`src/rtl/match_timer.sv`:
```
`default_nettype none
// ============================================================================
// match_timer : pausable up/down BCD game clock with active-low 7-seg outputs
// Rev 1.0
// ============================================================================
module match_timer #(
  parameter int TICK_CYCLES = 50000000,
  parameter int DIGITS      = 2,
  parameter int LIMIT       = 60
) (
  input  logic                  clk,
  input  logic                  reset,
  input  logic                  start,
  input  logic                  pause,
  input  logic                  down,
  output logic [4*DIGITS-1:0]   value_bcd,
  output logic [7*DIGITS-1:0]   seg,
  output logic                  running,
  output logic                  expired
);

  localparam int c_pw = $clog2(TICK_CYCLES);
  localparam logic [c_pw-1:0] c_tick_last = c_pw'(TICK_CYCLES - 1);

  typedef enum logic [1:0] {
    IDLE   = 2'd0,
    RUN    = 2'd1,
    PAUSED = 2'd2,
    DONE   = 2'd3
  } state_t;

  function automatic logic [4*DIGITS-1:0] to_bcd(input int v);
    logic [4*DIGITS-1:0] r;
    int x;
    r = '0;
    x = v;
    for (int i = 0; i < DIGITS; i++) begin
      r[4*i +: 4] = 4'(x % 10);
      x = x / 10;
    end
    return r;
  endfunction

  localparam logic [4*DIGITS-1:0] c_limit_bcd = to_bcd(LIMIT);

  // Ripple a +/-1 through the digits; a digit only changes while carry/borrow is live.
  function automatic logic [4*DIGITS-1:0] bcd_step(input logic [4*DIGITS-1:0] v,
                                                   input logic dn);
    logic [4*DIGITS-1:0] r;
    logic                cy;
    logic [3:0]          d;
    r  = v;
    cy = 1'b1;
    for (int i = 0; i < DIGITS; i++) begin
      d = v[4*i +: 4];
      if (cy) begin
        if (!dn) begin
          if (d >= 4'd9) begin
            r[4*i +: 4] = 4'd0;
          end else begin
            r[4*i +: 4] = d + 4'd1;
            cy = 1'b0;
          end
        end else begin
          if (d == 4'd0) begin
            r[4*i +: 4] = 4'd9;
          end else begin
            r[4*i +: 4] = d - 4'd1;
            cy = 1'b0;
          end
        end
      end
    end
    return r;
  endfunction

  function automatic logic [6:0] seg_enc(input logic [3:0] d);
    case (d)
      4'd0:    seg_enc = 7'b1000000;
      4'd1:    seg_enc = 7'b1111001;
      4'd2:    seg_enc = 7'b0100100;
      4'd3:    seg_enc = 7'b0110000;
      4'd4:    seg_enc = 7'b0011001;
      4'd5:    seg_enc = 7'b0010010;
      4'd6:    seg_enc = 7'b0000010;
      4'd7:    seg_enc = 7'b1111000;
      4'd8:    seg_enc = 7'b0000000;
      4'd9:    seg_enc = 7'b0011000;
      default: seg_enc = 7'b1111111;
    endcase
  endfunction

  state_t              state_q, state_d;
  logic [c_pw-1:0]     presc_q, presc_d;
  logic [4*DIGITS-1:0] val_q, val_d;
  logic                dir_q, dir_d;
  logic                running_q, running_d;
  logic                expired_q, expired_d;
  logic [7*DIGITS-1:0] seg_q, seg_d;

  logic                tick;
  logic                hit_terminal;
  logic [4*DIGITS-1:0] stepped;
  logic [4*DIGITS-1:0] terminal;

  assign tick         = (presc_q == c_tick_last);
  assign stepped      = bcd_step(val_q, dir_q);
  assign terminal     = dir_q ? '0 : c_limit_bcd;
  assign hit_terminal = tick && (stepped == terminal);

  always_comb begin
    state_d   = state_q;
    presc_d   = presc_q;
    val_d     = val_q;
    dir_d     = dir_q;
    expired_d = 1'b0;

    if (start) begin
      state_d = RUN;
      presc_d = '0;
      dir_d   = down;
      val_d   = down ? c_limit_bcd : '0;
    end else begin
      case (state_q)
        RUN: begin
          // The RUN cycle that samples pause still counts, so RUN time per tick stays fixed.
          presc_d = tick ? '0 : presc_q + c_pw'(1);
          if (tick) begin
            val_d = stepped;
          end
          if (hit_terminal) begin
            state_d   = DONE;
            expired_d = 1'b1;
          end else if (pause) begin
            state_d = PAUSED;
          end
        end
        PAUSED: begin
          if (!pause) begin
            state_d = RUN;
          end
        end
        default: begin
        end
      endcase
    end

    running_d = (state_d == RUN);

    seg_d = '1;
    for (int i = 0; i < DIGITS; i++) begin
      seg_d[7*i +: 7] = (state_q == IDLE) ? 7'b1111111 : seg_enc(val_q[4*i +: 4]);
    end
  end

  always_ff @(posedge clk or negedge reset) begin
    if (!reset) begin
      state_q   <= IDLE;
      presc_q   <= '0;
      val_q     <= '0;
      dir_q     <= 1'b0;
      running_q <= 1'b0;
      expired_q <= 1'b0;
      seg_q     <= '1;
    end else begin
      state_q   <= state_d;
      presc_q   <= presc_d;
      val_q     <= val_d;
      dir_q     <= dir_d;
      running_q <= running_d;
      expired_q <= expired_d;
      seg_q     <= seg_d;
    end
  end

  assign value_bcd = val_q;
  assign seg       = seg_q;
  assign running   = running_q;
  assign expired   = expired_q;

endmodule
`default_nettype wire

```
`config.mk`:
```
export PLATFORM = asap7
export DESIGN_NAME = match_timer
export DESIGN_NICKNAME = d
export VERILOG_FILES = /design/src/rtl/match_timer.sv
export SDC_FILE = /design/constraint.sdc
export NUM_CORES = 1
export LEC_CHECK = 0
export ABC_AREA = 1
export BUFFER_PORTS_ARGS = -buffer_cell BUFx2_ASAP7_75t_R
export CAP_MARGIN = 30
export CORE_MARGIN = 1
export CORE_UTILIZATION = 55
export CORNER = BC
export DETAILED_ROUTE_END_ITERATION = 7
export PLACE_DENSITY = 0.79
export SLEW_MARGIN = 20
export SYNTH_ARGS = -nofsm -noshare
export SYNTH_HDL_FRONTEND = slang
export SYNTH_SLANG_ARGS = --single-unit
```
`constraint.sdc`:
```
# times in ps, capacitances in fF
create_clock -name clk -period 310 [get_ports clk]
set_clock_uncertainty 20 [all_clocks]
set_input_delay 31 -clock clk [delete_from_list [all_inputs] [get_ports clk]]
set_output_delay 31 -clock clk [all_outputs]
set_load 3 [all_outputs]
```
==> metrics.md, run 1 <==
| Metric | Value |
|---|---|
| TNS Setup | 0 ps |
| Starting density of the core | 55.66% |
| Root buf cell | BUFx2 |
| Via-per-instance ratio | 6.420 |
| Final hold violation count | 0 |
| Worst Max-Slew Pin Slew | 75.58 ps |
| Critical Path End Type | register |
| Synth async-reset ratio | 100.0% |
| Iter 0 DRT Violations | 109 |
| DR WL/cell | 1.642 um |
| Chip height | 11.81 um |
| Buffers & Inverters on Critical Path | 1 |
| Critical Path RT | 323 ps |
| Vias after detailed routing | 3711 |
| Core area | 95.00 um^2 |
| ANT cells | 0 |
| Vias in the first global route | 3447 |
| M3 wire length | 502 um |
| Max Root-Sink Buffers | 2 |
| First-pass GRT wire length | 1566 um |
| #FFs+latches synth | 53 |
| Post-Layout Cell Count | 578 |
| Critical path type | reg -> reg |
| Placed Cells | 561 |
| Syn Area/Cell | 0.1284 um^2 |
| Clk Latency, worst-skew pair | 44 ps |
| Num ports | 29 |
| DRC | 0 |
| Outcome | completed |
| Finish-stage setup viols | 0 |
| Crit start category | register |
| Fin. max-slew vios | 0 |
| Min-Delay Path Depth | 4 |
| CTS tree | done |
| Min Tclk post-route | 292.3 ps |
| DP Wirelength | 735.2 um |
| Count of cell types in the netlist | 35 |
| Remaining antenna violation count after routing | 0 |
| Total CTS buffers | 5 |
| CP Max Fanout | 8 |
| CP arrival | 305 ps |
| DR WL M4 | 84 um |
| Worst Slack Setup Final | 17.74 ps |
| Synth Flop Type | DFFASRHQNx1 |
| Post-CTS Setup Bufs | 0 |
| Cells after Synth | 412 |
| Uppermost layer routed | M5 |
| WL final | 949 um |
| GP Congestion | 0.5536 |
| Number of max-cap violations | 0 |
| Largest net degree at the start of global routing | 24 |
| Hold Crit Class | in -> reg |
| Instance count on the critical path | 12 |
| Sequential element share of the synthesized area | 37.99% |
| Gr usage total | 8.568% |
| Sink Count | 53 |
| H-tree Lvls | 2 |
| IO buf count | 28 |
| Ys Warns | 1 |
| Worst slew margin | 76.38% |
| F_max | 3.422 GHz |
| CP peak stage delay | 70 ps |
| Leakage | 29.13 nW |
| Top delay family on crit path | simple AND/OR/NAND/NOR gates |
| M2 wire length | 347 um |
| Worst-path cell chain | AOI21x1, NOR2x2, NAND2x2, NAND2x2, NAND2x1, OAI21x1, NAND3x1, NOR2x1, AOI21x1, OAI21x1, AOI21x1, BUFx2 |
| Die area | 139.4 um^2 |
| Clock slew seen by the registers of the worst setup and hold paths | 36 ps |
| Overflow after GRT | 0 |
| Power Density | 7652 mW/mm^2 |
| Most used cell, CP | AOI21x1 |
| Share of layout cells above drive strength 1 | 19.76% |
| Reg2reg path depth | 12 |
| Area growth, synth to finish | 13.95% |
| Dpl ws | 37.49 ps |
| CP max stage cell | DFFASRHQNx1 |
| Max IR drop VDD | 0.003655 V |
| Period utilisation layout | 94.28% |
| RSZ-0062 raised after global routing | no |
| # nets final | 510 |
| Std cell rows | 36 |
| Die width | 11.81 um |
| Power Total | 0.0004611 W |
| Synth Cell Area | 52.88 um^2 |
| Drt first pass iters | 2 |
state kept, by name, indices dropped and copies added, names as in the netlist:
signal,flops
value_bcd,8
running,1
state_q,2
expired,1
seg,14
presc_q,26
dir_q,1
worst reg2reg max path, stage delays in order (launching register included):
cell and delay [ps]:
DFFASRHQNx1 70, AOI21x1 34, NOR2x2 17, NAND2x2 12
NAND2x2 18, NAND2x1 16, OAI21x1 21, NAND3x1 19
NOR2x1 11, AOI21x1 11, OAI21x1 10, AOI21x1 10
BUFx2 14
cells in the mapped netlist, drive strengths merged (9+ instances only):
cell / count / share of area [%]
INV: 78 / 6.6
DFFASRHQN: 53 / 38
NOR3: 11 / 3.3
NAND3: 10 / 3.0
OAI21: 24 / 5.3
BUF: 11 / 2.1
AOI21: 12 / 2.6
AND3: 22 / 3.6
NAND2: 68 / 12
AND2: 14 / 2.3
OA21: 9 / 1.7
NOR2: 36 / 6.2
AO21: 23 / 3.8
metal layers:
metal / up-vias / global-route usage, %
M7: - / 0
M6: 0 / 0
M5: 0 / 1.627
M4: 22 / 1.832
M3: 187 / 19.11
M2: 2046 / 18.90
M1: 1456 / -
cell families (layout without fill, tap and decap cells):
logic type,Yosys count,in the layout,share of synthesized area [%]
other,1,53,0.08271
AND/OR/NAND/NOR,175,175,32.75
AO/OA/AOI/OAI,86,86,18.09
buffers and inverters,89,131,8.712
flip-flops,53,53,37.99
XOR/XNOR,7,7,2.123
adder cells (fa/ha/maj),1,1,0.2481
metrics by stage:
step,instance area [um^2],hold WS (ps),utilization [%]
floorplan,55.16,-14.79,-
global placement,58.90,20.25,62.00
detailed placement,58.90,21.55,62.00
CTS,60.19,0.1017,63.35
global route,60.26,1.673,63.43
finish,60.26,3.470,63.43
report_power, final:
group | total (W) | switching [W] | internal (W)
combinational | 0.000144 | 0.0000910 | 0.0000528
sequential | 0.000190 | 0.00000966 | 0.000181
clock | 0.000127 | 0.0000858 | 0.0000411
cell type report:
| type | count | area [um^2] |
|---|---|---|
| Inverter | 78 | 3.514 |
| Fill cell | 498 | 34.74 |
| Clock inverter | 2 | 0.1604 |
| Timing Repair Buffer | 45 | 3.397 |
| Sequential cell | 53 | 20.09 |
| Tap cell | 72 | 2.100 |
| Multi-Input combinational cell | 269 | 28.14 |
| Tie cell | 53 | 2.318 |
| Clock buffer | 6 | 0.5395 |
timing repair:
item,in CTS,in global routing
hold buffers,8,1
setup endpoints to repair,0,0
resized for setup,0,0
endpoints found under the hold margin,29,6
worst paths after layout:
kind                                                 to                     start  slack, ps
min in group asynchronous             seg[12]$_DFF_PN1_                     reset         10
worst max register to register        running$_DFF_PN0_  value_bcd[2]$_DFFE_PN0P_         18
max in group asynchronous       presc_q[25]$_DFFE_PN0P_                     reset        200
worst min register to register  presc_q[15]$_DFFE_PN0P_   presc_q[15]$_DFFE_PN0P_         23
worst min-delay path                  dir_q$_DFFE_PN0P_                      down          3
worst max-delay path                  running$_DFF_PN0_  value_bcd[2]$_DFFE_PN0P_         18
layout by cell type (no fill, tap or decap), drive strengths merged:
| cell | n |
|---|---|
| NOR3 | 11 |
| BUF | 51 |
| AND2 | 14 |
| OR4 | 6 |
| OR2 | 3 |
| NAND3 | 10 |
| AO32 | 3 |
| OA21 | 9 |
| AOI221 | 1 |
| MAJ | 1 |
| TIEHI | 53 |
| AO221 | 2 |
| AO22 | 7 |
| AND5 | 2 |
| AND4 | 1 |
| NOR2 | 36 |
| NAND2 | 68 |
| AND3 | 22 |
| OAI21 | 24 |
| OAI22 | 3 |
| AOI21 | 12 |
| OR5 | 1 |
| DFFASRHQN | 53 |
| AO21 | 23 |
| XOR2 | 5 |
| INV | 80 |
| XNOR2 | 2 |
| OR3 | 1 |
| OA211 | 2 |
Power figures use the tool's default switching activity.
==> inputs of run 2 (changes only) <==
--- a/config.mk
+++ b/config.mk
@@ -12,7 +12,8 @@
 export CORE_UTILIZATION = 55
 export CORNER = BC
 export DETAILED_ROUTE_END_ITERATION = 7
-export PLACE_DENSITY = 0.79
+export PLACE_DENSITY = 0.85
+export RECOVER_POWER = 100
 export SLEW_MARGIN = 20
 export SYNTH_ARGS = -nofsm -noshare
 export SYNTH_HDL_FRONTEND = slang
==> metrics.md, run 2 (synthesis gave the netlist of run 1 again) <==
| Metric | Value |
|---|---|
| CP max stage cell | DFFASRHQNx1 |
| DR WL M4 | 86 um (+2.4%) |
| Gr usage total | 8.739% (+0.17 points) |
| Number of hold buffers added after CTS | 6 (-2) |
| Vias in the first global route | 3503 (+1.6%) |
| Max reg flops | 26 (unchanged) |
| Worst Max-Slew Pin Slew | 144.5 ps (+68.92 ps) |
| WL final | 948 um (-0.11%) |
| Root buf cell | BUFx2 |
| TNS Setup | 0 ps (unchanged) |
| Fin Hold WS | -5.872 ps (-9.341 ps) |
| Worst Slack Setup Final | 12.56 ps (-5.183 ps) |
| ANT cells | 0 (unchanged) |
| Final hold violation count | 3 (+3) |
| GP Congestion | 0.5494 (-0.76%) |
| Leakage | 28.71 nW (-1.4%) |
| Uppermost layer routed | M5 |
| Fin. max-slew vios | 0 (unchanged) |
| DRC | 0 (unchanged) |
| CP arrival | 309 ps (+4 ps) |
| Area of the multi-input gates | 28.08 um^2 (-0.21%) |
| Core area | 95.00 um^2 (unchanged) |
| Critical path type | reg -> reg |
| Via-per-instance ratio | 6.332 (-1.4%) |
| DP Wirelength | 753.6 um (+2.5%) |
| Area growth, synth to finish | 13.15% |
| CP Max Fanout | 8 (unchanged) |
| First-pass GRT wire length | 1616 um (+3.2%) |
| Outcome | finished with violations |
| Top delay family on crit path | simple AND/OR/NAND/NOR gates |
| M2 wire length | 325 um (-6.3%) |
| Remaining antenna violation count after routing | 0 (unchanged) |
| Reg2reg setup slack | 13 ps (-5 ps) |
| Dpl ws | 34.58 ps (-2.909 ps) |
| Crit start category | register |
| Largest Register | presc_q |
| Post-cts sizing count | 0 (unchanged) |
| DR WL/cell | 1.649 um (+0.42%) |
| Instance count on the critical path | 12 (unchanged) |
| Post-Layout Cell Count | 575 (-0.52%) |
| Setup crit start | value_bcd[2]$_DFFE_PN0P_ |
| Starting density of the core | 55.66% (unchanged) |
| Failing checks | negative hold slack |
| Total CTS buffers | 5 (unchanged) |
| H-tree Lvls | 2 (unchanged) |
| F_max | 3.362 GHz (-1.7%) |
| Hold Crit Class | in -> async |
| Die width | 11.81 um (unchanged) |
| IO buf count | 28 (unchanged) |
| CP peak stage delay | 70 ps (about the same) |
| RSZ-0062 raised after global routing | no |
| Vias after detailed routing | 3641 (-1.9%) |
| Critical Path RT | 321 ps (about the same) |
| Max Root-Sink Buffers | 2 (unchanged) |
| Post-CTS Setup Bufs | 0 (unchanged) |
| Most frequent cells in the layout | 76 x INVx1, 65 x NAND2x1, 53 x DFFASRHQNx1, 53 x TIEHIx1, 44 x BUFx2 |
| CTS tree | done |
| Clock slew seen by the registers of the worst setup and hold paths | 38 ps (+3 ps) |
| Crit path to | running$_DFF_PN0_ |
| Worst R2R End | running$_DFF_PN0_ |
| Iter 0 DRT Violations | 83 (-24%) |
| Finish-stage setup viols | 0 (unchanged) |
| Most used cell, CP | AOI21x1 |
| Register area | 20.09 um^2 (unchanged) |
| Sink Count | 53 (unchanged) |
| Reg2reg path depth | 12 (unchanged) |
| Largest net degree at the start of global routing | 38 (+58%) |
| Power Density | 7646 mW/mm^2 (about the same) |
| Most common cell after layout, fill and taps aside | INVx1 |
| # nets final | 507 (-0.59%) |
| Min Tclk post-route | 297.4 ps (+5.184 ps) |
| Placed Cells | 561 (unchanged) |
| Worst slew margin | 54.84% (-22 points) |
| Clk Latency, worst-skew pair | 45 ps (about the same) |
| Reg2Reg Launch Point | value_bcd[2]$_DFFE_PN0P_ |
| Share of layout cells above drive strength 1 | 18.29% (-1.5 points) |
| Buffers & Inverters on Critical Path | 1 (unchanged) |
| M3 wire length | 520 um (+3.6%) |
| Overflow after GRT | 0 (unchanged) |
| Max IR drop VDD | 0.003581 V (-2.0%) |
| Drt first pass iters | 3 (+1) |
| Num ports | 29 (unchanged) |
| Std cell rows | 36 (unchanged) |
| Die area | 139.4 um^2 (unchanged) |
| Critical Path End Type | register |
| Period utilisation layout | 95.95% (+1.7 points) |
| Worst-path cell chain | AOI21x1, NOR2x2, NAND2x2, NAND2x2, NAND2x1, OAI21x1, NAND3x1, NOR2x1, AOI21x1, OAI21x1, AOI21x1, BUFx2 |
| FILL cells | 497 (-0.20%) |
| Number of max-cap violations | 0 (unchanged) |
| Chip height | 11.81 um (unchanged) |
## run 2: changes by cell type in the layout (fill, tap and decap cells not counted), sizes merged
| cell | before | now |
|---|---|---|
| BUF | 51 | 48 |
## run 2: worst min path at each step
| stage | start | end | slack, ps |
|---|---|---|---|
| floorplan | reset | seg[0]$_DFF_PN1_ | -15 |
| global placement | presc_q[15]$_DFFE_PN0P_ | presc_q[15]$_DFFE_PN0P_ | 20 |
| detailed placement | presc_q[15]$_DFFE_PN0P_ | presc_q[15]$_DFFE_PN0P_ | 20 |
| CTS | reset | value_bcd[7]$_DFFE_PN0P_ | 0.4 |
| global route | down | dir_q$_DFFE_PN0P_ | 0.2 |
| finish | reset | value_bcd[7]$_DFFE_PN0P_ | -6 |
## run 2: metal layers
| layer | track usage [%] | vias to the layer above |
|---|---|---|
| M4 | 1.774 | 19 |
| M1 | - | 1450 |
| M3 | 19.80 | 176 |
| M7 | 0 | - |
| M5 | 1.446 | 0 |
| M2 | 19.15 | 1996 |
| M6 | 0 | 0 |
## run 2: where the power goes
group	internal, W	switching [W]	total [W]
clock network	0.0000411	0.0000852	0.000126
logic	0.0000515	0.0000895	0.000141
registers	0.000181	0.00000931	0.000190
total	0.000273	0.000184	0.000457
## run 2: worst reg2reg max path, stage delays in order (launching register included)
cell and delay [ps]:
DFFASRHQNx1 70, AOI21x1 34, NOR2x2 17, NAND2x2 12, NAND2x2 18, NAND2x1 16, OAI21x1 21, NAND3x1 19
NOR2x1 11, AOI21x1 11, OAI21x1 11, AOI21x1 10, BUFx2 14
## run 2: cell type report
cell class                 instances  area share, %
clock buffer                       6         0.9016
timing repair buffer              42          5.190
tap                               72          3.509
sequential                        53          33.58
tie                               53          3.874
clock inverter                     2         0.2680
multi-input combinational        269          46.93
inverter                          78          5.750
## run 2: through the flow
step,power (W),area [um^2],hold WS (ps),util (%)
2_1_floorplan,0.0003062,55.16,-14.79,-
3_3_place_gp,0.0003343,58.90,20.07,62.00
3_5_place_dp,0.0003365,58.90,20.33,62.00
4_1_cts,0.0004608,60.04,0.4368,63.20
5_1_grt,0.0004739,59.84,0.2292,62.98
6_report,0.0004575,59.84,-5.872,62.98
==> inputs of run 3 (changes only) <==
--- a/config.mk
+++ b/config.mk
@@ -9,11 +9,13 @@
 export BUFFER_PORTS_ARGS = -buffer_cell BUFx2_ASAP7_75t_R
 export CAP_MARGIN = 30
 export CORE_MARGIN = 1
-export CORE_UTILIZATION = 55
+export CORE_UTILIZATION = 60
 export CORNER = BC
 export DETAILED_ROUTE_END_ITERATION = 7
-export PLACE_DENSITY = 0.85
+export MAX_ROUTING_LAYER = M5
+export PLACE_DENSITY = 0.9
 export RECOVER_POWER = 100
+export SKIP_LAST_GASP = 1
 export SLEW_MARGIN = 20
 export SYNTH_ARGS = -nofsm -noshare
 export SYNTH_HDL_FRONTEND = slang
==> metrics.md, run 3 (synthesis gave the netlist of run 1 again) <==
| Metric | Value |
|---|---|
| TNS Setup | 0 ps (unchanged) |
| IO buf count | 28 (unchanged) |
| Core area | 85.76 um^2 (-9.7%) |
| Sink Count | 53 (unchanged) |
| Largest net degree at the start of global routing | 40 (+5.3%) |
| F_max | 3.383 GHz (+0.63%) |
| Leakage | 28.98 nW (+0.93%) |
| Iter 0 DRT Violations | 80 (-3.6%) |
| Outcome | completed |
| Std cell rows | 34 (-5.6%) |
| Root buf cell | BUFx2 |
| Period utilisation layout | 95.35% (-0.60 points) |
| # nets final | 507 (unchanged) |
| Most frequent cells in the layout | 76 x INVx1, 65 x NAND2x1, 53 x DFFASRHQNx1, 53 x TIEHIx1, 44 x BUFx2 |
| Critical Path End Type | register |
| First-pass GRT wire length | 1522 um (-5.8%) |
| Cell area after layout | 59.97 um^2 (+0.22%) |
| Hold Crit Class | in -> async |
| CTS tree | done |
| DP Wirelength | 744.4 um (-1.2%) |
| Die area | 129.7 um^2 (-6.9%) |
| Overflow after GRT | 0 (unchanged) |
| Number of max-cap violations | 0 (unchanged) |
| GP Congestion | 0.6024 (+9.6%) |
| Most common cell after layout, fill and taps aside | INVx1 |
| Crit start category | register |
| Min Tclk post-route | 295.6 ps (-1.857 ps) |
| Remaining antenna violation count after routing | 0 (unchanged) |
| M2 Resource Use GR | 19.42% (+0.27 points) |
| Max Root-Sink Buffers | 2 (unchanged) |
| Max reg flops | 26 (unchanged) |
| H-tree Lvls | 2 (unchanged) |
| Fin Hold WS | 1.513 ps (+7.385 ps) |
| CP arrival | 306 ps (-3 ps) |
| Total CTS buffers | 5 (unchanged) |
| Worst Max-Slew Pin Slew | 138.3 ps (-6.229 ps) |
| CP Max Fanout | 8 (unchanged) |
| GR Util M4 | 1.789% (+0.015 points) |
| Max IR drop VDD | 0.002321 V (-35%) |
| Reg2reg path depth | 12 (unchanged) |
| Power Total | 0.0004845 W (+5.9%) |
| Via-per-instance ratio | 6.483 (+2.4%) |
| Drt first pass iters | 4 (+1) |
| Clock slew seen by the registers of the worst setup and hold paths | 35 ps (-3 ps) |
| Clk Latency, worst-skew pair | 43 ps (-2 ps) |
| Num ports | 29 (unchanged) |
| Share of layout cells above drive strength 1 | 18.29% (unchanged) |
| Gr usage total | 11.86% (+3.1 points) |
| Area growth, synth to finish | 13.40% |
| Critical Path RT | 321 ps (about the same) |
| Finish-stage setup viols | 0 (unchanged) |
| Post-CTS Setup Bufs | 0 (unchanged) |
| Worst slew margin | 56.79% (+1.9 points) |
| Vias in the first global route | 3407 (-2.7%) |
| Power Density | 8079 mW/mm^2 (+5.7%) |
| Chip height | 11.39 um (-3.5%) |
| Final hold violation count | 0 (-3) |
| Critical path type | reg -> reg |
| Vias after detailed routing | 3702 (+1.7%) |
| DRC | 0 (unchanged) |
| Largest Register | presc_q |
| FILL cells | 441 (-11%) |
| Placed cell area | 58.79 um^2 (-0.20%) |
| ANT cells | 0 (unchanged) |
| Grt peak-use layer | M3 |
| RSZ-0062 raised after global routing | no |
| WL final | 933 um (-1.6%) |
| DR WL/cell | 1.634 um (-0.89%) |
| Starting density of the core | 61.66% (+6.0 points) |
| Fin. max-slew vios | 0 (unchanged) |
| Die width | 11.39 um (-3.5%) |
| M3 usage | 21.02% (+1.2 points) |
[run 3: cell count changes in the layout (fill, tap and decap cells not counted)]
| cell | previous run | this run |
|---|---|---|
| BUFx8 | 1 | 2 |
| BUFx12 | 0 | 1 |
| INVx4 | 1 | 0 |
| INVx3 | 1 | 0 |
[run 3: worst max-delay path, cell delays in order (launching register included)]
cell and delay, ps:
DFFASRHQNx1 70, AOI21x1 33, NOR2x2 17, NAND2x2 12, NAND2x2 18, NAND2x1 15, OAI21x1 21, NAND3x1 19
NOR2x1 11, AOI21x1 11, OAI21x1 10, AOI21x1 10, BUFx2 14
[run 3: metrics by stage]
stage / setup WS, ps / util, % / std cells
2_1_floorplan: 63.50 / - / 464
3_3_place_gp: 42.64 / 68.55 / 557
3_5_place_dp: 36.01 / 68.55 / 557
4_1_cts: 17.40 / 70.16 / 571
5_1_grt: 5.759 / 69.93 / 571
6_report: 14.42 / 69.93 / 571
[run 3: final timing paths]
kind                                     startpoint                       to  slack [ps]
hold reg to reg             presc_q[15]$_DFFE_PN0P_  presc_q[15]$_DFFE_PN0P_          22
min in group clk                              start   presc_q[8]$_DFFE_PN0P_           2
setup reg to reg           value_bcd[2]$_DFFE_PN0P_        running$_DFF_PN0_          14
hold / removal                                reset        expired$_DFF_PN0_           2
max in group asynchronous                     reset  presc_q[16]$_DFFE_PN0P_         186
setup / recovery           value_bcd[2]$_DFFE_PN0P_        running$_DFF_PN0_          14
[run 3: layout make-up]
class                           count  area [um^2]  share of cell area (%)
Tie cell                           53        2.318                   3.866
Clock buffer                        8       0.9477                   1.580
Tap cell                           68        1.983                   3.307
Multi-Input combinational cell    269        28.08                   46.83
Timing Repair Buffer               42        3.106                   5.179
Inverter                           78        3.441                   5.738
Sequential cell                    53        20.09                   33.50
[run 3: layer usage]
metal	wire length, um	vias to the layer above	share of wire, %
M4	81	17	8.7
M7	0	-	0
M1	-	1450	-
M3	513	198	55
M2	322	2037	35
M6	0	0	0
M5	16	0	1.7
[run 3: where the power goes]
part / internal (W) / total (W) / leakage (nW) / switching, W
registers: 0.000181 / 0.000190 / 5.58 / 0.00000930
clock network: 0.0000732 / 0.000152 / 0.750 / 0.0000792
logic: 0.0000515 / 0.000142 / 22.6 / 0.0000904
total: 0.000306 / 0.000484 / 29.0 / 0.000179
[run 3: timing repair]
action	in CTS	in global routing
hold buffers	6	0
resized for setup	0	0
endpoints found under the hold margin	30	0
